This run uses the ASAP7 PDK with modified .lib files. The gates' delay, capacitance and power values were changed, so the results differ from those of the original ASAP7. The other PDK files (.lef, .gds, wire RC) are unchanged.

===== src/rtl/seg_scan_driver_pkg.sv =====
// -----------------------------------------------------------------------------
// seg_scan_driver_pkg
// Shared definitions for the 7-segment scan driver: the "everything off" pin
// codes, the scan FSM state encoding and the digit-index width used by the
// external digit-select counter.
// -----------------------------------------------------------------------------
package seg_scan_driver_pkg;

   localparam int DIG_W = 3;                  // digit index width (8 digits max)

   localparam logic [6:0] SEG_BLANK = 7'h7F;  // all cathodes off (active-low)
   localparam logic [7:0] AN_OFF    = 8'hFF;  // all anodes off (active-low)

   typedef logic [DIG_W-1:0] dig_idx_t;       // digit index 0..7
   typedef logic [DIG_W:0]   dig_cnt_t;       // digit count 0..8

   typedef enum logic [1:0] {
      BLANK,    // all anodes off while the digit select settles
      SHOW,     // selected digit lit
      ADVANCE,  // one rotate strobe to step the digit select
      SKIP      // extra rotate strobes to jump over unused indices
   } state_t;

endpackage


===== src/rtl/seg_scan_driver_if.sv =====
// -----------------------------------------------------------------------------
// seg_scan_driver_if
// Bundles everything around the scan driver except clk/rst:
//   en, switch, load, digits_in, dp_in : into the driver
//   rotate                             : strobe out to the digit-select counter
//   an, seg, dp                        : board pins, active-low
// Modports: slave = the scan driver, master = whatever surrounds it.
// -----------------------------------------------------------------------------
interface seg_scan_driver_if;
   import seg_scan_driver_pkg::*;

   logic        en;
   dig_idx_t    switch;
   logic        load;
   logic [31:0] digits_in;
   logic [7:0]  dp_in;
   logic        rotate;
   logic [7:0]  an;
   logic [6:0]  seg;
   logic        dp;

   modport slave (
      input  en, switch, load, digits_in, dp_in,
      output rotate, an, seg, dp
   );

   modport master (
      output en, switch, load, digits_in, dp_in,
      input  rotate, an, seg, dp
   );

endinterface


===== src/rtl/seg_hex_decode.sv =====
// -----------------------------------------------------------------------------
// seg_hex_decode
// Hex nibble to 7-segment code, active-low, bit order {g,f,e,d,c,b,a}.
// Ports:
//   nibble  in  4  hex value 0..F
//   seg     out 7  cathode pattern (0 = segment lit)
// -----------------------------------------------------------------------------
module seg_hex_decode
   import seg_scan_driver_pkg::*;
(
   input  logic [3:0] nibble,
   output logic [6:0] seg
);

   always_comb begin
      // NOTE: the default assignment up front keeps every path driven, so
      // no latch can be inferred even if the case below is edited later.
      seg = SEG_BLANK;
      case (nibble)
         4'h0: seg = 7'h40;
         4'h1: seg = 7'h79;
         4'h2: seg = 7'h24;
         4'h3: seg = 7'h30;
         4'h4: seg = 7'h19;
         4'h5: seg = 7'h12;
         4'h6: seg = 7'h02;
         4'h7: seg = 7'h78;
         4'h8: seg = 7'h00;
         4'h9: seg = 7'h10;
         4'hA: seg = 7'h08;
         4'hB: seg = 7'h03;
         4'hC: seg = 7'h46;
         4'hD: seg = 7'h21;
         4'hE: seg = 7'h06;
         4'hF: seg = 7'h0E;
      endcase
   end

endmodule


===== src/rtl/seg_scan_driver.sv =====
// -----------------------------------------------------------------------------
// seg_scan_driver
// Multiplexed 8-digit 7-segment driver. Lights the digit chosen by an external
// digit-select counter, blanks between digits to avoid ghosting, and pulses
// rotate to step that counter. Digits are double-buffered: load fills a
// shadow copy which becomes visible only at the frame boundary.
// Ports:
//   clk  in  1   system clock
//   rst  in  1   synchronous, active-high reset
//   bus  slave   seg_scan_driver_if (en/switch/load/digits_in/dp_in in,
//                rotate/an/seg/dp out; pins active-low)
// Parameters:
//   DWELL_CYCLES  cycles a digit is lit per visit (>= 1)
//   BLANK_CYCLES  cycles dark before each digit (>= 1)
//   NUM_DIGITS    digits scanned (1..8); higher indices are skipped
//   CNT_W         timer width, must hold max(DWELL_CYCLES, BLANK_CYCLES)
// -----------------------------------------------------------------------------
module seg_scan_driver
   import seg_scan_driver_pkg::*;
#(
   parameter int DWELL_CYCLES = 100000,
   parameter int BLANK_CYCLES = 1000,
   parameter int NUM_DIGITS   = 8,
   parameter int CNT_W        = 17
) (
   input  logic             clk,
   input  logic             rst,
   seg_scan_driver_if.slave bus
);

   localparam logic [CNT_W-1:0] DWELL_LAST = CNT_W'(DWELL_CYCLES - 1);
   localparam logic [CNT_W-1:0] BLANK_LAST = CNT_W'(BLANK_CYCLES - 1);
   localparam dig_idx_t         LAST_IDX   = dig_idx_t'(NUM_DIGITS - 1);
   localparam dig_cnt_t         NUM_DIG    = dig_cnt_t'(NUM_DIGITS);
   localparam bit               HAS_SKIP   = (NUM_DIGITS < 8);
   // Last SKIP cycle index: SKIP lasts 8-NUM_DIGITS cycles (unused when 8 digits).
   localparam dig_idx_t         SKIP_LAST  = dig_idx_t'(7 - NUM_DIGITS);

   state_t           state, state_nxt;
   logic [CNT_W-1:0] timer;
   dig_idx_t         skip_cnt;

   logic [31:0] shadow_dig, active_dig;
   logic [7:0]  shadow_dp,  active_dp;

   logic       in_range, frame_end;
   logic [3:0] cur_nib;
   logic [6:0] dec_seg;

   logic [7:0] an_nxt,  an_q;
   logic [6:0] seg_nxt, seg_q;
   logic       dp_nxt,  dp_q;
   logic       rotate_q;

   // A desynced counter (index >= NUM_DIGITS) is shown dark but still rotated,
   // so the scan realigns itself within one lap.
   assign in_range  = ({1'b0, bus.switch} < NUM_DIG);
   assign frame_end = (bus.switch == LAST_IDX);
   assign cur_nib   = active_dig[{bus.switch, 2'b00} +: 4];

   seg_hex_decode u_dec (
      .nibble (cur_nib),
      .seg    (dec_seg)
   );

   // ---------------------------------------------------------------- FSM
   always_comb begin
      state_nxt = state;
      case (state)
         BLANK:   if (timer == BLANK_LAST) state_nxt = SHOW;
         SHOW:    if (timer == DWELL_LAST) state_nxt = ADVANCE;
         ADVANCE: state_nxt = (frame_end && HAS_SKIP) ? SKIP : BLANK;
         SKIP:    if (skip_cnt == SKIP_LAST) state_nxt = BLANK;
         default: state_nxt = BLANK;
      endcase
      // Disabled: park in BLANK so re-enabling always starts with a full gap.
      if (!bus.en) state_nxt = BLANK;
   end

   always_ff @(posedge clk) begin
      // NOTE: registers use non-blocking assignments so every flop samples
      // the pre-edge values, independent of statement order.
      if (rst) begin
         state    <= BLANK;
         timer    <= '0;
         skip_cnt <= '0;
      end else begin
         state    <= state_nxt;
         timer    <= (state_nxt != state || !bus.en) ? '0 : timer + CNT_W'(1);
         skip_cnt <= (state == SKIP && state_nxt == SKIP) ?
                     skip_cnt + dig_idx_t'(1) : '0;
      end
   end

   // ------------------------------------------------------ double buffer
   always_ff @(posedge clk) begin
      // NOTE: the digit buffers are reset (not left uninitialised) so the
      // first frame after reset shows a defined all-zero display.
      if (rst) begin
         shadow_dig <= '0;
         shadow_dp  <= '0;
         active_dig <= '0;
         active_dp  <= '0;
      end else begin
         if (bus.load) begin
            shadow_dig <= bus.digits_in;
            shadow_dp  <= bus.dp_in;
         end
         // Frame boundary: a load landing in this exact cycle bypasses the
         // shadow so it is not held back a whole frame.
         if (state == ADVANCE && frame_end) begin
            active_dig <= bus.load ? bus.digits_in : shadow_dig;
            active_dp  <= bus.load ? bus.dp_in     : shadow_dp;
         end
      end
   end

   // ------------------------------------------------------------ outputs
   always_comb begin
      an_nxt  = AN_OFF;
      seg_nxt = SEG_BLANK;
      dp_nxt  = 1'b1;
      if (bus.en && state == SHOW && in_range) begin
         an_nxt[bus.switch] = 1'b0;
         seg_nxt            = dec_seg;
         dp_nxt             = ~active_dp[bus.switch];
      end
   end

   // Pins follow the current state one cycle later; rotate is taken from the
   // next state so it is high exactly during ADVANCE/SKIP.
   always_ff @(posedge clk) begin
      if (rst) begin
         an_q     <= AN_OFF;
         seg_q    <= SEG_BLANK;
         dp_q     <= 1'b1;
         rotate_q <= 1'b0;
      end else begin
         an_q     <= an_nxt;
         seg_q    <= seg_nxt;
         dp_q     <= dp_nxt;
         rotate_q <= (state_nxt == ADVANCE) || (state_nxt == SKIP);
      end
   end

   assign bus.an     = an_q;
   assign bus.seg    = seg_q;
   assign bus.dp     = dp_q;
   assign bus.rotate = rotate_q;

endmodule


===== src/flat_wrapper.sv =====
// flat-port wrapper written by rule: the top's interface ports become plain ports
module seg_scan_driver_flat import seg_scan_driver_pkg::*;
#(
   parameter int DWELL_CYCLES = 100000,
   parameter int BLANK_CYCLES = 1000,
   parameter int NUM_DIGITS   = 8,
   parameter int CNT_W        = 17
)
  (clk, rst, bus_en, bus_switch, bus_load, bus_digits_in, bus_dp_in, bus_rotate, bus_an, bus_seg, bus_dp);
  seg_scan_driver_if bus_i ();
  input  logic clk;
  input  logic rst;
  input wire logic [$bits(bus_i.en)-1:0] bus_en;
  input wire logic [$bits(bus_i.switch)-1:0] bus_switch;
  input wire logic [$bits(bus_i.load)-1:0] bus_load;
  input wire logic [$bits(bus_i.digits_in)-1:0] bus_digits_in;
  input wire logic [$bits(bus_i.dp_in)-1:0] bus_dp_in;
  output wire logic [$bits(bus_i.rotate)-1:0] bus_rotate;
  output wire logic [$bits(bus_i.an)-1:0] bus_an;
  output wire logic [$bits(bus_i.seg)-1:0] bus_seg;
  output wire logic [$bits(bus_i.dp)-1:0] bus_dp;
  assign bus_i.en = bus_en;
  assign bus_i.switch = bus_switch;
  assign bus_i.load = bus_load;
  assign bus_i.digits_in = bus_digits_in;
  assign bus_i.dp_in = bus_dp_in;
  assign bus_rotate = bus_i.rotate;
  assign bus_an = bus_i.an;
  assign bus_seg = bus_i.seg;
  assign bus_dp = bus_i.dp;
  seg_scan_driver #(.DWELL_CYCLES(DWELL_CYCLES), .BLANK_CYCLES(BLANK_CYCLES), .NUM_DIGITS(NUM_DIGITS), .CNT_W(CNT_W)) u_core (.clk(clk), .rst(rst), .bus(bus_i));
endmodule

===== config.mk =====
export PLATFORM = asap7
export DESIGN_NAME = seg_scan_driver_flat
export DESIGN_NICKNAME = d
export VERILOG_FILES = /design/src/rtl/seg_scan_driver_pkg.sv /design/src/rtl/seg_scan_driver_if.sv /design/src/rtl/seg_hex_decode.sv /design/src/rtl/seg_scan_driver.sv /design/src/flat_wrapper.sv
export SDC_FILE = /design/constraint.sdc
export NUM_CORES = 1
export LEC_CHECK = 0
export BUFFER_PORTS_ARGS = -buffer_cell BUFx2_ASAP7_75t_R
export CAP_MARGIN = 15
export CELL_PAD_IN_SITES_DETAIL_PLACEMENT = 1
export CELL_PAD_IN_SITES_GLOBAL_PLACEMENT = 1
export CORE_ASPECT_RATIO = 1.2
export CORE_UTILIZATION = 50
export CORNER = TC
export DETAILED_ROUTE_END_ITERATION = 10
export GPL_TIMING_DRIVEN = 0
export PLACE_DENSITY_LB_ADDON = 0.1
export SKIP_CTS_REPAIR_TIMING = 1
export SYNTH_ARGS = -nofsm -noshare
export SYNTH_HDL_FRONTEND = slang
export SYNTH_SLANG_ARGS = --single-unit
export TC_NLDM_LIB_FILES = /design/modified/asap7sc7p5t_AO_RVT_TT_nldm_211120.lib /design/modified/asap7sc7p5t_INVBUF_RVT_TT_nldm_220122.lib /design/modified/asap7sc7p5t_OA_RVT_TT_nldm_211120.lib /design/modified/asap7sc7p5t_SIMPLE_RVT_TT_nldm_211120.lib /design/modified/asap7sc7p5t_SEQ_RVT_TT_nldm_220123.lib

===== constraint.sdc =====
# times in ps, capacitances in fF
create_clock -name clk -period 640 [get_ports clk]
set_input_delay 128 -clock clk [delete_from_list [all_inputs] [get_ports clk]]
set_output_delay 128 -clock clk [all_outputs]
set_load 2 [all_outputs]

===== asap7_excerpts/config.mk =====
# From asap7/config.mk (excerpt)
# The design's config.mk overrides what is set with ?=.
export DONT_USE_CELLS          = *x1p*_ASAP7* *xp*_ASAP7*
export DONT_USE_CELLS          += SDF* ICG*
export PLACE_DENSITY ?= 0.60
export MIN_ROUTING_LAYER       ?= M2
export MIN_CLK_ROUTING_LAYER   ?= M4
export MAX_ROUTING_LAYER       ?= M7

===== asap7_excerpts/tech.lef =====
# From asap7/lef/asap7_tech_1x_201209.lef (excerpt)
LAYER M1
  TYPE ROUTING ;
  DIRECTION VERTICAL ;
  PITCH 0.036 ;
  WIDTH 0.018 ;
END M1
LAYER M2
  TYPE ROUTING ;
  DIRECTION HORIZONTAL ;
  WIDTH 0.018 ;
  PITCH 0.045 0.036 ;
END M2
LAYER M3
  TYPE ROUTING ;
  DIRECTION VERTICAL ;
  PITCH 0.036 ;
  WIDTH 0.018 ;
END M3
LAYER M4
  TYPE ROUTING ;
  DIRECTION HORIZONTAL ;
  PITCH 0.048 ;
  WIDTH 0.024 ;
END M4
LAYER M5
  TYPE ROUTING ;
  DIRECTION VERTICAL ;
  PITCH 0.048 ;
  WIDTH 0.024 ;
END M5
LAYER M6
  TYPE ROUTING ;
  DIRECTION HORIZONTAL ;
  PITCH 0.064 ;
  WIDTH 0.032 ;
END M6
LAYER M7
  TYPE ROUTING ;
  DIRECTION VERTICAL ;
  PITCH 0.064 ;
  WIDTH 0.032 ;
  TYPE ROUTING ;
  DIRECTION VERTICAL ;
END M7
# From asap7/lef/asap7sc7p5t_28_R_1x_220121a.lef (excerpt)
SITE asap7sc7p5t
  CLASS CORE ;
  SIZE 0.054 BY 0.270 ;
END asap7sc7p5t

===== asap7_excerpts/setRC.tcl =====
# From asap7/setRC.tcl (excerpt)
# kohm/um and fF/um, for estimates until the routed wires are extracted.
set_layer_rc -layer M2 -resistance 4.62311E-02 -capacitance 1.84542E-01
set_layer_rc -layer M3 -resistance 3.63251E-02 -capacitance 1.53955E-01
set_layer_rc -layer M4 -resistance 2.03083E-02 -capacitance 1.89434E-01
set_layer_rc -layer M5 -resistance 1.93005E-02 -capacitance 1.71593E-01
set_layer_rc -layer M6 -resistance 1.18619E-02 -capacitance 1.76146E-01
set_layer_rc -layer M7 -resistance 1.25311E-02 -capacitance 1.47030E-01
set_wire_rc -signal -resistance 3.23151E-02 -capacitance 1.73323E-01
set_wire_rc -clock -resistance 5.13971E-02 -capacitance 1.44549E-01

===== asap7_excerpts/modified/cells.lib =====
/* Modified .lib (not the original ASAP7 values) */
/* An excerpt, not the whole library; the values are the modified ones that the flow read. Cells:
   for some kinds of gate, the type with the most instances after synthesis of the first run. It
   also covers part of the worst setup path after layout of the first run. Some of that path's arcs
   have their delay table, with only the index points near the path's slews and loads. Where several
   tables fit an arc's edges, the slowest sets its delay; tables that set no delay on this path are
   left out. Further tables are examples, with their first few index points only. All files have the
   units and conditions of the first. Everything else is left out. */
/* /design/modified/asap7sc7p5t_AO_RVT_TT_nldm_211120.lib (modified) */
library (asap7sc7p5t_AO_RVT_TT_nldm_211120) {
  delay_model : table_lookup;
  capacitive_load_unit (1,ff);
  leakage_power_unit : "1pW";
  time_unit : "1ps";
  voltage_unit : "1V";
  nom_voltage : 0.7;
  lu_table_template (delay_template_7x7_x1) {
    variable_1 : input_net_transition;
    variable_2 : total_output_net_capacitance;
  }
  cell (AO21x1_ASAP7_75t_R) {
    area : 0.08748;
    leakage_power () {
      value : 76.4398;
    }
    pin (Y) {
      direction : output;
      function : "(A1 * A2) + (B)";
      max_capacitance : 46.08;
      timing () {
        related_pin : "A1";
        timing_sense : positive_unate;
        timing_type : combinational;
        cell_rise (delay_template_7x7_x1) {
          index_1 ("5, 10");
          index_2 ("0.72, 1.44");
          values ( \
            "22.5502, 26.9762", \
            "24.0486, 28.4725" \
          );
        }
      }
    }
    pin (A1) {
      direction : input;
      capacitance : 0.633868;
      rise_capacitance : 0.633868;
      fall_capacitance : 0.624126;
    }
    pin (A2) {
      direction : input;
      capacitance : 0.649823;
      rise_capacitance : 0.649823;
      fall_capacitance : 0.649355;
    }
    pin (B) {
      direction : input;
      capacitance : 0.65064;
      rise_capacitance : 0.643541;
      fall_capacitance : 0.65064;
    }
  }
}
/* /design/modified/asap7sc7p5t_INVBUF_RVT_TT_nldm_220122.lib (modified) */
library (asap7sc7p5t_INVBUF_RVT_TT_nldm_211120) {
  lu_table_template (delay_template_7x7_x1) {
    variable_1 : input_net_transition;
    variable_2 : total_output_net_capacitance;
  }
  cell (BUFx2_ASAP7_75t_R) {
    area : 0.0729;
    leakage_power () {
      value : 75.0343;
    }
    pin (Y) {
      direction : output;
      function : "A";
      max_capacitance : 92.16;
    }
    pin (A) {
      direction : input;
      capacitance : 0.443452;
      rise_capacitance : 0.443452;
      fall_capacitance : 0.443411;
    }
  }
  cell (BUFx3_ASAP7_75t_R) {
    area : 0.08748;
    pin (Y) {
      direction : output;
      function : "A";
      max_capacitance : 92.16;
      timing () {
        related_pin : "A";
        timing_sense : positive_unate;
        timing_type : combinational;
        cell_fall (delay_template_7x7_x1) {
          index_1 ("10, 20, 40");
          index_2 ("1.44, 2.88, 5.76");
          values ( \
            "22.9161, 25.708, 30.4045", \
            "27.5281, 30.2955, 34.966", \
            "35.2858, 38.197, 43.0224" \
          );
        }
      }
    }
    pin (A) {
      direction : input;
      capacitance : 0.52256;
      rise_capacitance : 0.52256;
      fall_capacitance : 0.52254;
    }
  }
  cell (INVx1_ASAP7_75t_R) {
    area : 0.04374;
    leakage_power () {
      value : 42.9734;
    }
    pin (Y) {
      direction : output;
      function : "!A";
      max_capacitance : 46.08;
      timing () {
        related_pin : "A";
        timing_sense : negative_unate;
        timing_type : combinational;
        cell_rise (delay_template_7x7_x1) {
          index_1 ("5, 10, 20");
          index_2 ("0.72, 1.44, 2.88");
          values ( \
            "9.60094, 13.6793, 21.6499", \
            "12.0921, 16.1461, 24.0649", \
            "16.1145, 21.2234, 29.4188" \
          );
        }
      }
    }
    pin (A) {
      direction : input;
      capacitance : 0.495942;
      rise_capacitance : 0.495942;
      fall_capacitance : 0.495718;
    }
  }
}
/* /design/modified/asap7sc7p5t_OA_RVT_TT_nldm_211120.lib (modified) */
library (asap7sc7p5t_OA_RVT_TT_nldm_211120) {
  lu_table_template (delay_template_7x7_x1) {
    variable_1 : input_net_transition;
    variable_2 : total_output_net_capacitance;
  }
  power_lut_template (power_template_7x7_x1) {
    variable_1 : input_transition_time;
    variable_2 : total_output_net_capacitance;
  }
  cell (OA211x2_ASAP7_75t_R) {
    area : 0.11664;
    leakage_power () {
      value : 152.108;
    }
    pin (Y) {
      direction : output;
      function : "(A1 * B * C) + (A2 * B * C)";
      max_capacitance : 92.16;
      timing () {
        related_pin : "A1";
        timing_sense : positive_unate;
        timing_type : combinational;
        cell_rise (delay_template_7x7_x1) {
          index_1 ("5, 10");
          index_2 ("1.44, 2.88, 5.76");
          values ( \
            "29.6961, 34.4221, 42.3126", \
            "31.2866, 36.0185, 43.8997" \
          );
        }
      }
      internal_power () {
        related_pin : "C";
        when : "(!A1 * A2 * B)";
        rise_power (power_template_7x7_x1) {
          index_1 ("5, 10");
          index_2 ("1.44, 2.88");
          values ( \
            "0.145961, 0.150755", \
            "0.144432, 0.149334" \
          );
        }
      }
    }
    pin (A1) {
      direction : input;
      capacitance : 0.439283;
      rise_capacitance : 0.434811;
      fall_capacitance : 0.439283;
    }
    pin (A2) {
      direction : input;
      capacitance : 0.465217;
      rise_capacitance : 0.464986;
      fall_capacitance : 0.465217;
    }
    pin (B) {
      direction : input;
      capacitance : 0.354431;
      rise_capacitance : 0.354431;
      fall_capacitance : 0.348794;
    }
    pin (C) {
      direction : input;
      capacitance : 0.364009;
      rise_capacitance : 0.364009;
      fall_capacitance : 0.35627;
    }
  }
}
/* /design/modified/asap7sc7p5t_SIMPLE_RVT_TT_nldm_211120.lib (modified) */
library (asap7sc7p5t_SIMPLE_RVT_TT_nldm_211120) {
  lu_table_template (delay_template_7x7_x1) {
    variable_1 : input_net_transition;
    variable_2 : total_output_net_capacitance;
  }
  power_lut_template (power_template_7x7_x1) {
    variable_1 : input_transition_time;
    variable_2 : total_output_net_capacitance;
  }
  cell (AND2x2_ASAP7_75t_R) {
    area : 0.08748;
    leakage_power () {
      value : 80.8844;
    }
    pin (Y) {
      direction : output;
      function : "(A * B)";
      max_capacitance : 92.16;
    }
    pin (A) {
      direction : input;
      capacitance : 0.425327;
      rise_capacitance : 0.425327;
      fall_capacitance : 0.413691;
    }
    pin (B) {
      direction : input;
      capacitance : 0.463163;
      rise_capacitance : 0.462902;
      fall_capacitance : 0.463163;
    }
  }
  cell (AND2x4_ASAP7_75t_R) {
    area : 0.1458;
    pin (Y) {
      direction : output;
      function : "(A * B)";
      max_capacitance : 184.32;
      timing () {
        related_pin : "B";
        timing_sense : positive_unate;
        timing_type : combinational;
        cell_rise (delay_template_7x7_x1) {
          index_1 ("10, 20");
          index_2 ("2.88, 5.76");
          values ( \
            "20.9861, 24.7095", \
            "24.3122, 28.0261" \
          );
        }
      }
    }
    pin (A) {
      direction : input;
      capacitance : 0.900082;
      rise_capacitance : 0.900082;
      fall_capacitance : 0.880123;
    }
    pin (B) {
      direction : input;
      capacitance : 0.868047;
      rise_capacitance : 0.867196;
      fall_capacitance : 0.868047;
    }
  }
  cell (MAJx2_ASAP7_75t_R) {
    area : 0.13122;
    leakage_power () {
      value : 165.178;
    }
    pin (Y) {
      direction : output;
      function : "(A * B) + (A * C) + (B * C)";
      max_capacitance : 92.16;
      timing () {
        related_pin : "A";
        timing_sense : positive_unate;
        timing_type : combinational;
        cell_rise (delay_template_7x7_x1) {
          index_1 ("5, 10, 20");
          index_2 ("1.44, 2.88, 5.76");
          values ( \
            "35.5446, 41.8519, 52.5611", \
            "37.9642, 44.2589, 54.9677", \
            "43.2698, 49.5399, 60.2474" \
          );
        }
      }
    }
    pin (A) {
      direction : input;
      capacitance : 0.519928;
      rise_capacitance : 0.519611;
      fall_capacitance : 0.519928;
    }
    pin (B) {
      direction : input;
      capacitance : 0.981108;
      rise_capacitance : 0.97333;
      fall_capacitance : 0.981108;
    }
    pin (C) {
      direction : input;
      capacitance : 0.834339;
      rise_capacitance : 0.834339;
      fall_capacitance : 0.833615;
    }
  }
  cell (NAND2x1_ASAP7_75t_R) {
    area : 0.08748;
    leakage_power () {
      value : 54.7413;
    }
    pin (Y) {
      direction : output;
      function : "(!A) + (!B)";
      max_capacitance : 46.08;
      timing () {
        related_pin : "A";
        timing_sense : negative_unate;
        timing_type : combinational;
        cell_rise (delay_template_7x7_x1) {
          index_1 ("5, 10");
          index_2 ("0.72, 1.44, 2.88");
          values ( \
            "10.9997, 14.1418, 20.2702", \
            "12.818, 16.0632, 22.1712" \
          );
        }
      }
      internal_power () {
        related_pin : "B";
        rise_power (power_template_7x7_x1) {
          index_1 ("5, 10");
          index_2 ("0.72, 1.44");
          values ( \
            "0.190017, 0.197576", \
            "0.182542, 0.188464" \
          );
        }
      }
    }
    pin (A) {
      direction : input;
      capacitance : 0.782245;
      rise_capacitance : 0.782245;
      fall_capacitance : 0.753637;
    }
    pin (B) {
      direction : input;
      capacitance : 0.782361;
      rise_capacitance : 0.781186;
      fall_capacitance : 0.782361;
    }
  }
  cell (NOR2x1_ASAP7_75t_R) {
    area : 0.08748;
    leakage_power () {
      value : 63.1884;
    }
    pin (Y) {
      direction : output;
      function : "(!A * !B)";
      max_capacitance : 46.08;
      timing () {
        related_pin : "A";
        timing_sense : negative_unate;
        timing_type : combinational;
        cell_rise (delay_template_7x7_x1) {
          index_1 ("5, 10");
          index_2 ("0.72, 1.44, 2.88");
          values ( \
            "11.8701, 15.4584, 22.5274", \
            "13.7931, 17.4097, 24.5155" \
          );
        }
      }
    }
    pin (A) {
      direction : input;
      capacitance : 0.801088;
      rise_capacitance : 0.770994;
      fall_capacitance : 0.801088;
    }
    pin (B) {
      direction : input;
      capacitance : 0.813744;
      rise_capacitance : 0.813744;
      fall_capacitance : 0.811768;
    }
  }
  cell (OR2x2_ASAP7_75t_R) {
    area : 0.08748;
    pin (Y) {
      direction : output;
      function : "(A) + (B)";
      max_capacitance : 92.16;
      timing () {
        related_pin : "B";
        timing_sense : positive_unate;
        timing_type : combinational;
        cell_fall (delay_template_7x7_x1) {
          index_1 ("20, 40");
          index_2 ("2.88, 5.76, 11.52");
          values ( \
            "31.9759, 37.9031, 48.3506", \
            "38.2116, 44.1689, 54.6416" \
          );
        }
      }
    }
    pin (A) {
      direction : input;
      capacitance : 0.415508;
      rise_capacitance : 0.406276;
      fall_capacitance : 0.415508;
    }
    pin (B) {
      direction : input;
      capacitance : 0.427026;
      rise_capacitance : 0.427026;
      fall_capacitance : 0.426038;
    }
  }
  cell (OR3x1_ASAP7_75t_R) {
    area : 0.08748;
    leakage_power () {
      value : 57.2962;
    }
    pin (Y) {
      direction : output;
      function : "(A) + (B) + (C)";
      max_capacitance : 46.08;
      timing () {
        related_pin : "C";
        timing_sense : positive_unate;
        timing_type : combinational;
        cell_fall (delay_template_7x7_x1) {
          index_1 ("10, 20, 40, 80");
          index_2 ("0.72, 1.44, 2.88");
          values ( \
            "30.237, 33.9776, 40.1658", \
            "32.409, 36.1445, 42.3071", \
            "36.2444, 40.0167, 46.222", \
            "41.7362, 45.6688, 52.0895" \
          );
        }
      }
    }
    pin (A) {
      direction : input;
      capacitance : 0.485037;
      rise_capacitance : 0.485037;
      fall_capacitance : 0.483318;
    }
    pin (B) {
      direction : input;
      capacitance : 0.453511;
      rise_capacitance : 0.444229;
      fall_capacitance : 0.453511;
    }
    pin (C) {
      direction : input;
      capacitance : 0.453745;
      rise_capacitance : 0.443598;
      fall_capacitance : 0.453745;
    }
  }
  cell (OR5x1_ASAP7_75t_R) {
    area : 0.11664;
    pin (Y) {
      direction : output;
      function : "(A) + (B) + (C) + (D) + (E)";
      max_capacitance : 46.08;
      timing () {
        related_pin : "D";
        timing_sense : positive_unate;
        timing_type : combinational;
        cell_fall (delay_template_7x7_x1) {
          index_1 ("20, 40");
          index_2 ("1.44, 2.88, 5.76");
          values ( \
            "54.4675, 62.0376, 74.3699", \
            "58.1725, 65.7203, 78.0542" \
          );
        }
      }
    }
    pin (A) {
      direction : input;
      capacitance : 0.423662;
      rise_capacitance : 0.423662;
      fall_capacitance : 0.422544;
    }
    pin (B) {
      direction : input;
      capacitance : 0.385127;
      rise_capacitance : 0.375688;
      fall_capacitance : 0.385127;
    }
    pin (C) {
      direction : input;
      capacitance : 0.383765;
      rise_capacitance : 0.374055;
      fall_capacitance : 0.383765;
    }
    pin (D) {
      direction : input;
      capacitance : 0.384282;
      rise_capacitance : 0.374774;
      fall_capacitance : 0.384282;
    }
    pin (E) {
      direction : input;
      capacitance : 0.414874;
      rise_capacitance : 0.404677;
      fall_capacitance : 0.414874;
    }
  }
  cell (XOR2x2_ASAP7_75t_R) {
    area : 0.16038;
    leakage_power () {
      value : 124.433;
    }
    pin (Y) {
      direction : output;
      function : "(A * !B) + (!A * B)";
      max_capacitance : 92.16;
      timing () {
        related_pin : "B";
        timing_sense : negative_unate;
        timing_type : combinational;
        when : "A";
        cell_rise (delay_template_7x7_x1) {
          index_1 ("10, 20, 40");
          index_2 ("1.44, 2.88");
          values ( \
            "37.7024, 41.8721", \
            "41.5133, 45.6825", \
            "47.9773, 52.2188" \
          );
        }
      }
    }
    pin (A) {
      direction : input;
      capacitance : 0.994504;
      rise_capacitance : 0.906279;
      fall_capacitance : 0.994504;
    }
    pin (B) {
      direction : input;
      capacitance : 1.04979;
      rise_capacitance : 1.04979;
      fall_capacitance : 1.04148;
    }
  }
}
/* /design/modified/asap7sc7p5t_SEQ_RVT_TT_nldm_220123.lib (modified) */
library (asap7sc7p5t_SEQ_RVT_TT_nldm_220123) {
  lu_table_template (delay_template_7x7) {
    variable_1 : input_net_transition;
    variable_2 : total_output_net_capacitance;
  }
  power_lut_template (passive_power_template_7x1) {
    variable_1 : input_transition_time;
  }
  cell (DFFHQNx1_ASAP7_75t_R) {
    area : 0.2916;
    leakage_power () {
      value : 126.355;
    }
    pin (QN) {
      direction : output;
      function : "IQN";
      max_capacitance : 46.08;
      timing () {
        related_pin : "CLK";
        timing_sense : non_unate;
        timing_type : rising_edge;
        cell_fall (delay_template_7x7) {
          index_1 ("10, 20, 40");
          index_2 ("1.44, 2.88, 5.76, 11.52");
          values ( \
            "70.1711, 81.3154, 97.9671, 125.607", \
            "74.5568, 85.6988, 102.355, 130.004", \
            "82.1003, 93.24, 109.899, 137.568" \
          );
        }
      }
    }
    pin (CLK) {
      direction : input;
      capacitance : 0.417768;
      rise_capacitance : 0.417531;
      fall_capacitance : 0.417768;
      internal_power () {
        when : "(!D * !QN)";
        fall_power (passive_power_template_7x1) {
          index_1 ("5, 10");
          values ( \
            "0.556622, 0.553293" \
          );
        }
      }
    }
    pin (D) {
      direction : input;
      capacitance : 0.491763;
      rise_capacitance : 0.491763;
      fall_capacitance : 0.489021;
    }
    ff (IQN,IQNN) {
      clocked_on : "CLK";
      next_state : "!D";
    }
  }
}

(results with the modified .lib)
* Yosys cells after proc, flatten, opt, wreduce, memory -nomap -nowiden
Memory sizes are Yosys's and may differ from the RTL's. A register that Yosys moved wholly into a read port is not among the register bits.
Index checks and enable logic that the tools add are counted.
** Operators by class
- Add/subtract/negate cells :: 2
- $mul :: 0
- Div/mod/pow operators :: 0
- Order comparisons :: 2
- Equal/unequal tests :: 10
- Shifts and indexed selects :: 1
- Mux-type cells :: 11
- Bitwise operators :: 4
- Reductions and logical operators :: 11
** Operators with widths (count)
- two-way mux 32 bit :: 1
- variable part select 32 x 6 -> 4 bit :: 1
- adder 17 x 1 -> 17 bit, second input constant :: 1
- == test 17 x 10 -> 1 bit, second input constant :: 1
- == test 17 bit, second input constant :: 1
- == test 2 bit, second input constant :: 4
- two-way mux 2 bit :: 4
- two-way mux 8 bit :: 1
- inverter 8 bit :: 1
- one-hot mux 2 bit (4 select lines) :: 1
- == test 3 bit, second input constant :: 2
- OR reduction 2 bit :: 3
- logical AND 1 bit :: 4
- < comparator 3 x 4 -> 1 bit, second input constant :: 1
- adder 3 x 1 -> 3 bit, second input constant :: 1
- binary-select mux 1 bit (select 3 bit) :: 1
- demux 1 bit (select 3 bit) :: 1
- greater-or-equal comparator 3 x 1 -> 1 bit, second input constant :: 1
- inverter 1 bit :: 3
- == test 2 x 1 -> 1 bit, second input constant :: 1
- zero test 2 bit :: 1
- logical OR 1 bit :: 2
- two-way mux 1 bit :: 2
- inequality test 2 bit :: 1
- zero test 1 bit :: 1
** Word-level totals
- Register bits :: 112
- Bits in latches :: 0
- Memory bits (writable) :: 0
- ROM bits :: 112
- Input port bits :: 47
- Output and inout port bits :: 17
- Word-level logic and storage cells :: 52
- Memories kept :: 1
** Memories
- (name not given) :: words 16, bits a word 7, rd ports 1, clocked after Yosys merged registers in 1, write ports 0, line seg_hex_decode.sv:19 : case (nibble)

* Depth between registers and ports, before layout
Gate-level depths: netlist of the first run.
- Depth in word-level cells :: 8
- Depth in mapped cells :: 10

* Cells and area by module
A second synthesis of the first run with hierarchy kept.
** Unflattened totals
- Cells, all modules :: 661
- Area total of the unflattened synthesis :: 81.575 µm²
** Modules (own cells, without submodules)
- seg_scan_driver :: times used 1, cells an instance 628, area each 78.149 µm²
- seg_hex_decode :: times used 1, cells an instance 33, area each 3.426 µm²

* Worst setup path after synthesis of the first run
No wires, ideal clock.
- Path type :: input port to flip-flop
- Start point :: input port bus_switch[0]
- End point :: register u_core.seg_q[3] (netlist: u_core.bus.seg[3])
- Arrival time :: 399.2 ps
- Setup slack :: 213.5 ps
- Stages :: 9
- Buffers on the path :: 3
- Path through :: BUFx6f BUFx4f NAND2x1 OA211x2 OR4x1 BUFx3 XNOR2x2 AND3x1 AO211x2
** On the way
- Longest elaborated chain between the ends :: 1
** Ends and longest elaborated chain
- start, declared :: line flat_wrapper.sv:14 : input wire logic [$bits(bus_i.switch)-1:0] bus_switch;
- variable part select 32 x 6 -> 4 bit :: line seg_scan_driver.sv:59 : assign cur_nib = active_dig[{bus.switch, 2'b00} +: 4];
- end, declared :: line seg_scan_driver.sv:51 : logic [6:0] seg_nxt, seg_q;
No other way between the ends.
A chain may end at the register's enable or synchronous reset.

* Worst setup path after layout of the first run
- Start point :: register u_core.timer[0]
- End point :: register u_core.timer[16]
** On the way
- Longest elaborated chain between the ends :: 7
** Ends and longest elaborated chain
- start, declared :: line seg_scan_driver.sv:40 : logic [CNT_W-1:0] timer;
- start signal, assigned :: line seg_scan_driver.sv:89 : timer <= (state_nxt != state || !bus.en) ? '0 : timer + CNT_W'(1);
- == test 17 bit / == test 17 x 10 -> 1 bit (equally long branches) :: line seg_scan_driver.sv:71, seg_scan_driver.sv:70
- two-way mux 2 bit (on tied branches) :: line seg_scan_driver.sv:71, seg_scan_driver.sv:70
- one-hot mux 2 bit (4 select lines) :: line seg_scan_driver.sv:69 : case (state)
- two-way mux 2 bit :: line seg_scan_driver.sv:77 : if (!bus.en) state_nxt = BLANK;
- inequality test 2 bit :: line seg_scan_driver.sv:89
- logical OR 1 bit :: line seg_scan_driver.sv:89
- OR reduction 2 bit (no source line)
Several ways; a longest one is shown, not always the timed one.

* Use of the excerpt's cells after synthesis of the first run
** Cells by type
- DFFHQNx1 :: count 118, area 34.409 µm²
- NAND2x1 :: count 100, area 8.748 µm²
- BUFx2 :: count 71, area 5.176 µm²
- INVx1 :: count 67, area 2.931 µm²
- NOR2x1 :: count 52, area 4.549 µm²
- OA211x2 :: count 45, area 5.249 µm²
- AND2x2 :: count 24, area 2.100 µm²
- OR3x1 :: count 19, area 1.662 µm²
- AO21x1 :: count 12, area 1.050 µm²
- BUFx3 :: count 6, area 0.525 µm²
- OR2x2 :: count 5, area 0.437 µm²
- XOR2x2 :: count 4, area 0.642 µm²
- OR5x1 :: count 3, area 0.350 µm²
- AND2x4 :: count 1, area 0.146 µm²
- MAJx2 :: count 1, area 0.131 µm²
- types not in the excerpt (20) :: count 111, area 11.985 µm²
- total :: count 639, area 80.088 µm²

* Worst setup path after layout of the first run, arc by arc
With extracted wires. A load is pins plus wire; the timer also models wire resistance, so a delay can differ from the table's value at that load.
** Launch
- Path type :: flip-flop to flip-flop
- Launch clock arrival :: 98.8 ps
** Arcs
- DFFHQNx1 :: pins CLK -> QN, edges rise -> fall, wire delay to the input 0.0 ps, input slew 16.0 ps, output load 3.69 fF, cell delay 88.5 ps
- OR5x1 :: pins A -> Y, edges fall -> fall, wire delay to the input 0.3 ps, input slew 55.3 ps, output load 0.68 fF, cell delay 50.2 ps
- BUFx3 :: pins A -> Y, edges fall -> fall, wire delay to the input 0.1 ps, input slew 16.5 ps, output load 4.89 fF, cell delay 31.6 ps
- OR5x1 :: pins D -> Y, edges fall -> fall, wire delay to the input 0.8 ps, input slew 20.8 ps, output load 2.74 fF, cell delay 61.3 ps
- OR3x1 :: pins C -> Y, edges fall -> fall, wire delay to the input 0.3 ps, input slew 33.0 ps, output load 1.96 fF, cell delay 40.8 ps
- OR2x2 :: pins B -> Y, edges fall -> fall, wire delay to the input 0.2 ps, input slew 22.3 ps, output load 3.27 fF, cell delay 33.4 ps
- OR3x1 :: pins C -> Y, edges fall -> fall, wire delay to the input 0.2 ps, input slew 18.8 ps, output load 1.77 fF, cell delay 37.3 ps
- XOR2x2 :: pins B -> Y, edges fall -> rise, wire delay to the input 0.2 ps, input slew 21.0 ps, output load 0.96 fF, cell delay 40.4 ps
- AND2x4 :: pins B -> Y, edges rise -> rise, wire delay to the input 0.1 ps, input slew 12.0 ps, output load 0.63 fF, cell delay 18.7 ps
** End of the path
- Arrival time :: 503.1 ps
- Required time :: 722.4 ps
- Setup slack :: 219.3 ps

(results with the modified .lib)
==> impl_metrics.toml, run 1 <==
[status]
status = "finished, final reports clean"

[power]
leakagePower_nw = 55.9
ir_drop_uv = 1210
power_density_nw_per_um2 = 4350
p_total_mw = 0.399

[route]
firstDrtPassIters = 4
routed_wirelength_mm = 1.50
vias_per_cell = 6.41
dr.first_iter.drc_count = 114
vias = 5313
ant_nets = 0
avgRoutedWirePerCell_um = 1.81
drc_errors = 0

[sta]
slew_headroom_pct = 77.5
worst_pin_slew_ps = 72.1
layout_setup_ws_ps = 219
min_period_ps = 421
hold_viol = 0
report.final.slew_viol_count = 0
rsz0062_at_grt = "no"
tns_ps = 0
max_freq_mhz = 2380
final-setup-viol-count = 0
post-route-period-util_pct = 65.7
fin_worst_skew_ps = 5.20
whs_ps = 70.5

[logic_synthesis]
synth_compound_area_share_pct = 16.6
synth-xor-area-share_pct = 1.20
synthSimpleGateAreaFrac_pct = 27.6
syn_inst = 639
synth_area_leaders = "DFFHQNx1 (43%), NAND2x1 (11%), OA211x2 (6.6%), BUFx2 (6.5%), NOR2x1 (5.7%)"
ys_seq_elements = 118
yosysTopAreaCellShare_pct = 43.0
synth_nets = 686
synth_async_sr_flop_share_pct = 0
synth_largest_area_cell = "DFFHQNx1"
synth_comb_area_leader = "simple AND/OR/NAND/NOR gates"
synth_area_um2 = 80.1
yosys.area_share.adder_pct = 0.164
yosysSeqAreaShare_pct = 43.0
avgSynthCellArea_um2 = 0.125
yosysUniqueCellTypes = 35
ys_warn_count = 1
ys.flop_type = "DFFHQNx1"

[clock_network]
cts_buffers = 17
cts.htree.levels = 4
cts_root_buf = "BUFx4"
clk_pin_slew_ps = 16
clock_sinks = 118
clk_latency_ps = 99
cts_tree = "built"
clock_path_buffers = 2

[worst_setup_path]
rrSetupSlack_ps = 219
worstPathArrival_ps = 503
r2r_end = "u_core.timer[16]$_SDFF_PP0_"
reg2regPathDepth = 8
start_kind = "register"
cp-end-kind = "register"
crit_type = "register to register"
path_max_fanout = 6
cp.required_ps = 722
reg2reg_from = "u_core.timer[0]$_SDFF_PP0_"

[finish]
seqCellArea_um2 = 34.4
synthToLayoutAreaGrowth_pct = 14.6
finish.utilization_pct = 58.0
layout-drive-gt1-share_pct = 41.0
layout_commonest_cell = "BUFx2"
num_antenna_cells = 0
most-common-layout-cells = "BUFx2 (134), DFFHQNx1 (118), NAND2x1 (100)"
design_area_um2 = 91.8
layout.nets = 764
finalNonFillerCells = 829
multi_input_area_um2 = 36.5
nFillCells = 1178

[worst_hold_path]
hold_path.class = "input port to register"
hold_end = "u_core.shadow_dig[19]$_SDFF_PP0_"
hp-start = "bus_digits_in[19]"
hold_depth = 4

[placed_design]
dp_hpwl_mm = 1.16
numPortBuffers = 59
placed_area_um2 = 87.4
dp_cells = 800
dp_slack_ps = 164
globalplace.congestion = 0.542

[global_route]
grt.m3_usage_pct = 20.1
grt_max_degree = 17
busiest_layer = "M3"
m2_usage_pct = 18.1
track_usage_pct = 9.11
use_m4_pct = 3.02
overflow = 0
first_global_vias = 5572
grt_pass1_wl_mm = 2.48

[floorplan]
core.rowCount = 51
boundaryPins = 64
die_x_um = 13.6
die-area_um2 = 215
dieHeight_um = 15.9
core-area_um2 = 158
start_util_pct = 50.6

[run]
cap_violations = 0
## logic make-up after synthesis
logic type               Yosys count
buffers and inverters            149
AO/OA/AOI/OAI                    119
adder cells (fa/ha/maj)            1
XOR/XNOR                           6
flip-flops                       118
AND/OR/NAND/NOR                  246
## report_power, final
part	internal, mW	switching (mW)
registers	0.216	0.00124
clock network	0.0734	0.0755
logic	0.0128	0.0200
total	0.303	0.0967
## registers in the layout, indices dropped and copies added (netlist names)
signal,flops
u_core.active_dig,32
u_core.shadow_dig,32
u_core.timer,17
u_core.active_dp,8
u_core.bus.an,8
u_core.shadow_dp,8
u_core.bus.seg,7
u_core.skip_cnt,3
u_core.bus.dp,1
u_core.bus.rotate,1
u_core.state,1
## worst max-delay path, cell delays in order (launching register included)
cell      delay (ps)
DFFHQNx1          88
OR5x1             50
BUFx3             32
OR5x1             61
OR3x1             41
OR2x2             33
OR3x1             37
XOR2x2            40
AND2x4            19
## synth_stat cells, types with 5 or more instances
library cell	n
AND2x2	24
AND3x1	22
AND4x1	7
AO21x1	12
BUFx2	71
BUFx3	6
DFFHQNx1	118
INVx1	67
NAND2x1	100
NOR2x1	52
OA211x2	45
OA21x2	43
OAI21x1	5
OR2x2	5
OR3x1	19
OR4x1	9
## worst max path at each step
stage                               startpoint                      endpoint  slack (ps)  cells past startpoint
floorplan                        bus_switch[0]  u_core.bus.seg[3]$_SDFF_PP1_         213                      9
global placement                 bus_switch[2]  u_core.bus.seg[3]$_SDFF_PP1_         170                      9
detailed placement               bus_switch[2]  u_core.bus.seg[3]$_SDFF_PP1_         164                      9
CTS                 u_core.timer[0]$_SDFF_PP0_   u_core.timer[16]$_SDFF_PP0_         218                      8
global route        u_core.timer[0]$_SDFF_PP0_   u_core.timer[16]$_SDFF_PP0_         208                      8
finish              u_core.timer[0]$_SDFF_PP0_   u_core.timer[16]$_SDFF_PP0_         219                      8
## metal layers
metal  vias to the layer above  routed length [um]
M6                           0                   0
M5                           0                  55
M7                           -                   0
M1                        2207                   -
M4                          49                  83
M2                        2878                 579
M3                         179                 784
## cell type report
| class | instances | area share (%) |
|---|---|---|
| inverter | 69 | 3.33 |
| clock buffer | 25 | 4.49 |
| timing repair buffer | 59 | 4.68 |
| tap | 102 | 3.24 |
| buffer | 80 | 6.65 |
| multi-input combinational | 372 | 39.8 |
| clock inverter | 4 | 0.349 |
| sequential | 118 | 37.5 |
Power figures use the tool's default switching activity.
==> run 2, diff against run 1 <==
--- a/config.mk
+++ b/config.mk
@@ -5,12 +5,13 @@
 export SDC_FILE = /design/constraint.sdc
 export NUM_CORES = 1
 export LEC_CHECK = 0
+export ABC_AREA = 1
 export BUFFER_PORTS_ARGS = -buffer_cell BUFx2_ASAP7_75t_R
 export CAP_MARGIN = 15
 export CELL_PAD_IN_SITES_DETAIL_PLACEMENT = 1
 export CELL_PAD_IN_SITES_GLOBAL_PLACEMENT = 1
 export CORE_ASPECT_RATIO = 1.2
-export CORE_UTILIZATION = 50
+export CORE_UTILIZATION = 47
 export CORNER = TC
 export DETAILED_ROUTE_END_ITERATION = 10
 export GPL_TIMING_DRIVEN = 0
==> constraint.sdc (replaced) <==
# times in ps, capacitances in fF
create_clock -name clk -period 423 [get_ports clk]
set_input_delay 84.6 -clock clk [delete_from_list [all_inputs] [get_ports clk]]
set_output_delay 84.6 -clock clk [all_outputs]
set_load 2 [all_outputs]
(results with the modified .lib)
==> impl_metrics.toml, run 2 <==
[status]
status = "finished, final reports clean"

[clock_network]
clk_latency_ps = 100
clock_sinks = 118
cts_root_buf = "BUFx4"
clock_path_buffers = 2
cts.htree.levels = 4
clk_pin_slew_ps = 19
cts_buffers = 17
cts_tree = "built"

[finish]
layout_commonest_cell = "BUFx2"
finalNonFillerCells = 916
seqCellArea_um2 = 34.4
layout-drive-gt1-share_pct = 33.6
layout.nets = 840
synthToLayoutAreaGrowth_pct = 15.4
finish.utilization_pct = 54.7
most-common-layout-cells = "BUFx2 (128), DFFHQNx1 (118), NAND2x1 (117)"
multi_input_area_um2 = 42.3
reg_top3 = "u_core.active_dig: 32 flops, u_core.shadow_dig: 32 flops, u_core.timer: 17 flops"
nFillCells = 1354
num_antenna_cells = 0

[route]
m4_length_um = 65
avgRoutedWirePerCell_um = 1.72
vias_per_cell = 5.92
m2_length_um = 661
ant_nets = 0
vias = 5425
routed_wirelength_mm = 1.57
dr.first_iter.drc_count = 100
drc_errors = 0
wl_m3_um = 801
firstDrtPassIters = 4

[logic_synthesis]
yosysMostFrequentCell = "DFFHQNx1"
syn_inst = 712
synth_common_cells = "DFFHQNx1 (118), NAND2x1 (117), NOR2x1 (97)"
ys.flop_type = "DFFHQNx1"
synth_area_um2 = 87.4
ys_warn_count = 1
avgSynthCellArea_um2 = 0.123
yosysTopAreaCellShare_pct = 39.4
synth_largest_area_cell = "DFFHQNx1"
yosysUniqueCellTypes = 32
synth_async_sr_flop_share_pct = 0
synth_nets = 759
synth_area_leaders = "DFFHQNx1 (39%), NAND2x1 (12%), NOR2x1 (9.7%), BUFx2 (5.4%), OA211x2 (5.3%)"
ys_seq_elements = 118
yosysSeqAreaShare_pct = 39.4

[floorplan]
start_util_pct = 47.4
core.rowCount = 55
dieHeight_um = 16.9
boundaryPins = 64
core-area_um2 = 184
die_x_um = 14.5
die-area_um2 = 245

[worst_setup_path]
rrSetupSlack_ps = 71
cp.required_ps = 514
reg2reg_from = "u_core.timer[5]$_SDFF_PP0_"
worstPathArrival_ps = 443
cp-end-kind = "register"
critPathMaxStageDelay_ps = 88
crit_type = "register to register"
worst_path_most_repeated_cell = "OAI21x1"
r2r_end = "u_core.timer[11]$_SDFF_PP0_"
start_kind = "register"
critPathSlowestCell = "DFFHQNx1"
reg2regPathDepth = 8
path_max_fanout = 10
cp_cell_sequence = "INVx1, AND4x1, NAND3x1, OAI21x1, OAI21x1, OAI21x1, BUFx12f, NOR2x2"

[placed_design]
dp_cells = 884
numPortBuffers = 62
dp_slack_ps = 41.2
dp_hpwl_mm = 1.24
globalplace.congestion = 0.541

[worst_hold_path]
hold_end = "u_core.shadow_dig[24]$_SDFF_PP0_"
hold_depth = 4
hold_path.class = "input port to register"
hp-start = "bus_digits_in[24]"

[global_route]
track_usage_pct = 8.33
first_global_vias = 5767
grt_max_degree = 17
grt_pass1_wl_mm = 2.64
overflow = 0

[run]
cap_violations = 0

[sta]
hold_viol = 0
worst_pin_slew_ps = 97.8
fin_worst_skew_ps = 6.66
tns_ps = 0
slew_headroom_pct = 69.4
layout_setup_ws_ps = 70.9
max_freq_mhz = 2840
min_period_ps = 352
rsz0062_at_grt = "no"
final-setup-viol-count = 0
post-route-period-util_pct = 83.2
report.final.slew_viol_count = 0

[power]
power_density_nw_per_um2 = 6430
p_total_mw = 0.649
leakagePower_nw = 61.5
ir_drop_uv = 2020
-- run 2: changes by cell type in the layout (fill, tap and decap cells not counted), sizes merged, moves of 10 or more --
cell   previous run  this run
AND2             25        11
OA21             43         5
NOR2             52       111
AO21             12        45
OAI21             5        30
NAND2           100       124
AND3             22        12
INV              73       102
-- run 2: cell type report --
class | count | share of cell area [%]
Buffer | 76 | 6.28
Clock buffer | 23 | 4.94
Clock inverter | 9 | 0.766
Inverter | 93 | 4.31
Multi-Input combinational cell | 425 | 42.0
Sequential cell | 118 | 34.1
Tap cell | 110 | 3.18
Timing Repair Buffer | 62 | 4.48
-- run 2: how the worst max path moves through the flow --
stage	startpoint	to	slack [ps]	depth (start not counted)
2_1_floorplan	u_core.timer[0]$_SDFF_PP0_	u_core.timer[10]$_SDFF_PP0_	97	9
3_3_place_gp	bus_switch[1]	u_core.active_dig[17]$_SDFFE_PP0P_	47	9
3_5_place_dp	bus_switch[1]	u_core.active_dig[24]$_SDFFE_PP0P_	41	9
4_1_cts	u_core.timer[0]$_SDFF_PP0_	u_core.timer[11]$_SDFF_PP0_	70	9
5_1_grt	u_core.timer[0]$_SDFF_PP0_	u_core.timer[11]$_SDFF_PP0_	53	9
6_report	u_core.timer[5]$_SDFF_PP0_	u_core.timer[11]$_SDFF_PP0_	71	8
-- run 2: critical path, delay by kind of cell (launching register included) --
kind,cells,cell delay (ps)
compound gates,3,92
buf+inv,2,86
flops,1,88
simple gates,3,70
-- run 2: kinds of logic after synthesis --
logic type / Yosys count / synth area share [%]
flip-flops: 118 / 39.4
XOR/XNOR: 13 / 2.38
AND/OR/NAND/NOR: 288 / 31.0
buffers and inverters: 169 / 12.2
AO/OA/AOI/OAI: 124 / 15.0
-- run 2: layer usage --
metal  vias up  global-route usage (%)  part of all wire, %
M7           -                       0                    0
M6           0                       0                    0
M5           0                    2.73                  2.9
M4          45                    2.46                  4.1
M3         105                    17.8                   51
M2        2919                    17.5                   42
M1        2356                       -                    -
-- run 2: where the power goes --
part	switching [mW]	internal (mW)	total (mW)
clock network	0.130	0.146	0.276
registers	0.00253	0.327	0.329
logic	0.0282	0.0155	0.0438
total	0.161	0.488	0.649
-- run 2: stage by stage --
step	hold WS [ps]	cell area [um2]
2_1_floorplan	76.0	87.4
3_3_place_gp	77.8	95.2
3_5_place_dp	79.6	95.2
4_1_cts	28.2	101
5_1_grt	27.8	101
6_report	32.5	101
==> run 3, diff against run 2 <==
--- a/config.mk
+++ b/config.mk
@@ -11,7 +11,7 @@
 export CELL_PAD_IN_SITES_DETAIL_PLACEMENT = 1
 export CELL_PAD_IN_SITES_GLOBAL_PLACEMENT = 1
 export CORE_ASPECT_RATIO = 1.2
-export CORE_UTILIZATION = 47
+export CORE_UTILIZATION = 42
 export CORNER = TC
 export DETAILED_ROUTE_END_ITERATION = 10
 export GPL_TIMING_DRIVEN = 0
==> constraint.sdc (replaced) <==
# times in ps, capacitances in fF
create_clock -name clk -period 300 [get_ports clk]
set_input_delay 60 -clock clk [delete_from_list [all_inputs] [get_ports clk]]
set_output_delay 60 -clock clk [all_outputs]
set_load 2 [all_outputs]
(results with the modified .lib)
==> impl_metrics.toml, run 3 (synthesized netlist as in run 2, its figures left out) <==
[status]
status = "finished with violations"
violations = "setup timing"

[floorplan]
start_util_pct = 42.5
die_x_um = 15.2
core-area_um2 = 205
dieHeight_um = 17.8
die-area_um2 = 270
core.rowCount = 58
boundaryPins = 64

[sta]
rsz0062_at_grt = "yes"
worst_pin_slew_ps = 84.0
whs_ps = 5.69
min_period_ps = 326
post-route-period-util_pct = 109
final-setup-viol-count = 59
max_freq_mhz = 3070
fin_worst_skew_ps = 6.43
slew_headroom_pct = 73.7
hold_viol = 0
layout_setup_ws_ps = -26.1
report.final.slew_viol_count = 0

[worst_setup_path]
crit_type = "register to register"
path_max_fanout = 10
start_kind = "register"
rrSetupSlack_ps = -26
worstPathArrival_ps = 408
cp-end-kind = "register"
cp.required_ps = 382

[finish]
most-common-layout-cells = "DFFHQNx1 (118), NAND2x1 (115), BUFx2 (115)"
synthToLayoutAreaGrowth_pct = 19.4
layout_commonest_cell = "DFFHQNx1"
layout.nets = 867
design_area_um2 = 104
num_antenna_cells = 0
reg_top3 = "u_core.active_dig: 32 flops, u_core.shadow_dig: 32 flops, u_core.timer: 17 flops"
finish.utilization_pct = 50.8
layout-drive-gt1-share_pct = 36.6

[route]
firstDrtPassIters = 3
m4_length_um = 89
routed_wirelength_mm = 1.65
m2_length_um = 685
wl_m3_um = 830
vias = 5598
vias_per_cell = 5.91
ant_nets = 0
avgRoutedWirePerCell_um = 1.74
dr.first_iter.drc_count = 122
drc_errors = 0

[global_route]
first_global_vias = 5831
grt_max_degree = 17
grt_pass1_wl_mm = 2.71
track_usage_pct = 7.76
overflow = 0

[clock_network]
cts.htree.levels = 4
clock_path_buffers = 2
cts_buffers = 17
cts_root_buf = "BUFx4"
clk_latency_ps = 102
clk_pin_slew_ps = 17
cts_tree = "built"
clock_sinks = 118

[worst_hold_path]
hold_path.class = "input port to register"

[power]
leakagePower_nw = 66.0
combPwrFrac_pct = 6.9
p_clk_share_pct = 42.2
swShare_pct = 23.8
power_density_nw_per_um2 = 8740
switchingPower_mw = 0.217
ir_drop_uv = 2580
p_total_mw = 0.913
p_int_mw = 0.695
sequentialPowerShare_pct = 50.9

[placed_design]
dp_slack_ps = -57.1
globalplace.congestion = 0.536
placed_area_um2 = 95.5
numPortBuffers = 62
dp_hpwl_mm = 1.27

[run]
cap_violations = 0
## run 3: area by class of cell
type / count / area (um2)
buffer: 75 / 6.66
timing repair buffer: 90 / 7.16
sequential: 118 / 34.4
tap: 116 / 3.38
clock inverter: 4 / 0.350
multi-input combinational: 425 / 42.7
clock buffer: 26 / 5.34
inverter: 93 / 4.42
fill: 1492 / 101
## run 3: per-stage QoR
stage          TNS, ps  instances
2_1_floorplan     -291        712
3_5_place_dp     -3061        890
4_1_cts          -1481        920
3_3_place_gp     -2967        890
5_1_grt          -1384        947
6_report          -644        947
## run 3: per-layer routing
layer | global-route usage [%] | up-vias | share of wire (%)
M7 | 0 | - | 0
M1 | - | 2408 | -
M3 | 15.9 | 148 | 50
M2 | 16.7 | 2999 | 41
M4 | 2.90 | 43 | 5.4
M5 | 2.38 | 0 | 2.8
M6 | 0 | 0 | 0
## run 3: power groups by stage
stage | clock network, mW | logic [mW] | registers (mW)
2_1_floorplan | 0 | 0.0461 | 0.480
3_3_place_gp | 0 | 0.0613 | 0.480
3_5_place_dp | 0 | 0.0626 | 0.480
4_1_cts | 0.393 | 0.0629 | 0.464
5_1_grt | 0.409 | 0.0680 | 0.464
6_report | 0.385 | 0.0628 | 0.464
## run 3: final timing paths
check | cells past startpoint | startpoint | end
worst max-delay path | 8 | u_core.timer[15]$_SDFF_PP0_ | u_core.timer[12]$_SDFF_PP0_
worst min-delay path | 3 | bus_switch[2] | u_core.bus.an[7]$_SDFF_PP1_
worst max register to register | 8 | u_core.timer[15]$_SDFF_PP0_ | u_core.timer[12]$_SDFF_PP0_
worst min register to register | 2 | u_core.skip_cnt[1]$_SDFF_PP0_ | u_core.skip_cnt[1]$_SDFF_PP0_
## run 3: critical path, stage by stage (launching register included)
cell	delay [ps]
DFFHQNx1	88
INVx1	26
AND3x1	36
AND2x2	25
AOI21x1	19
OAI21x1	23
OAI21x1	30
BUFx12f	40
NOR2x2	14
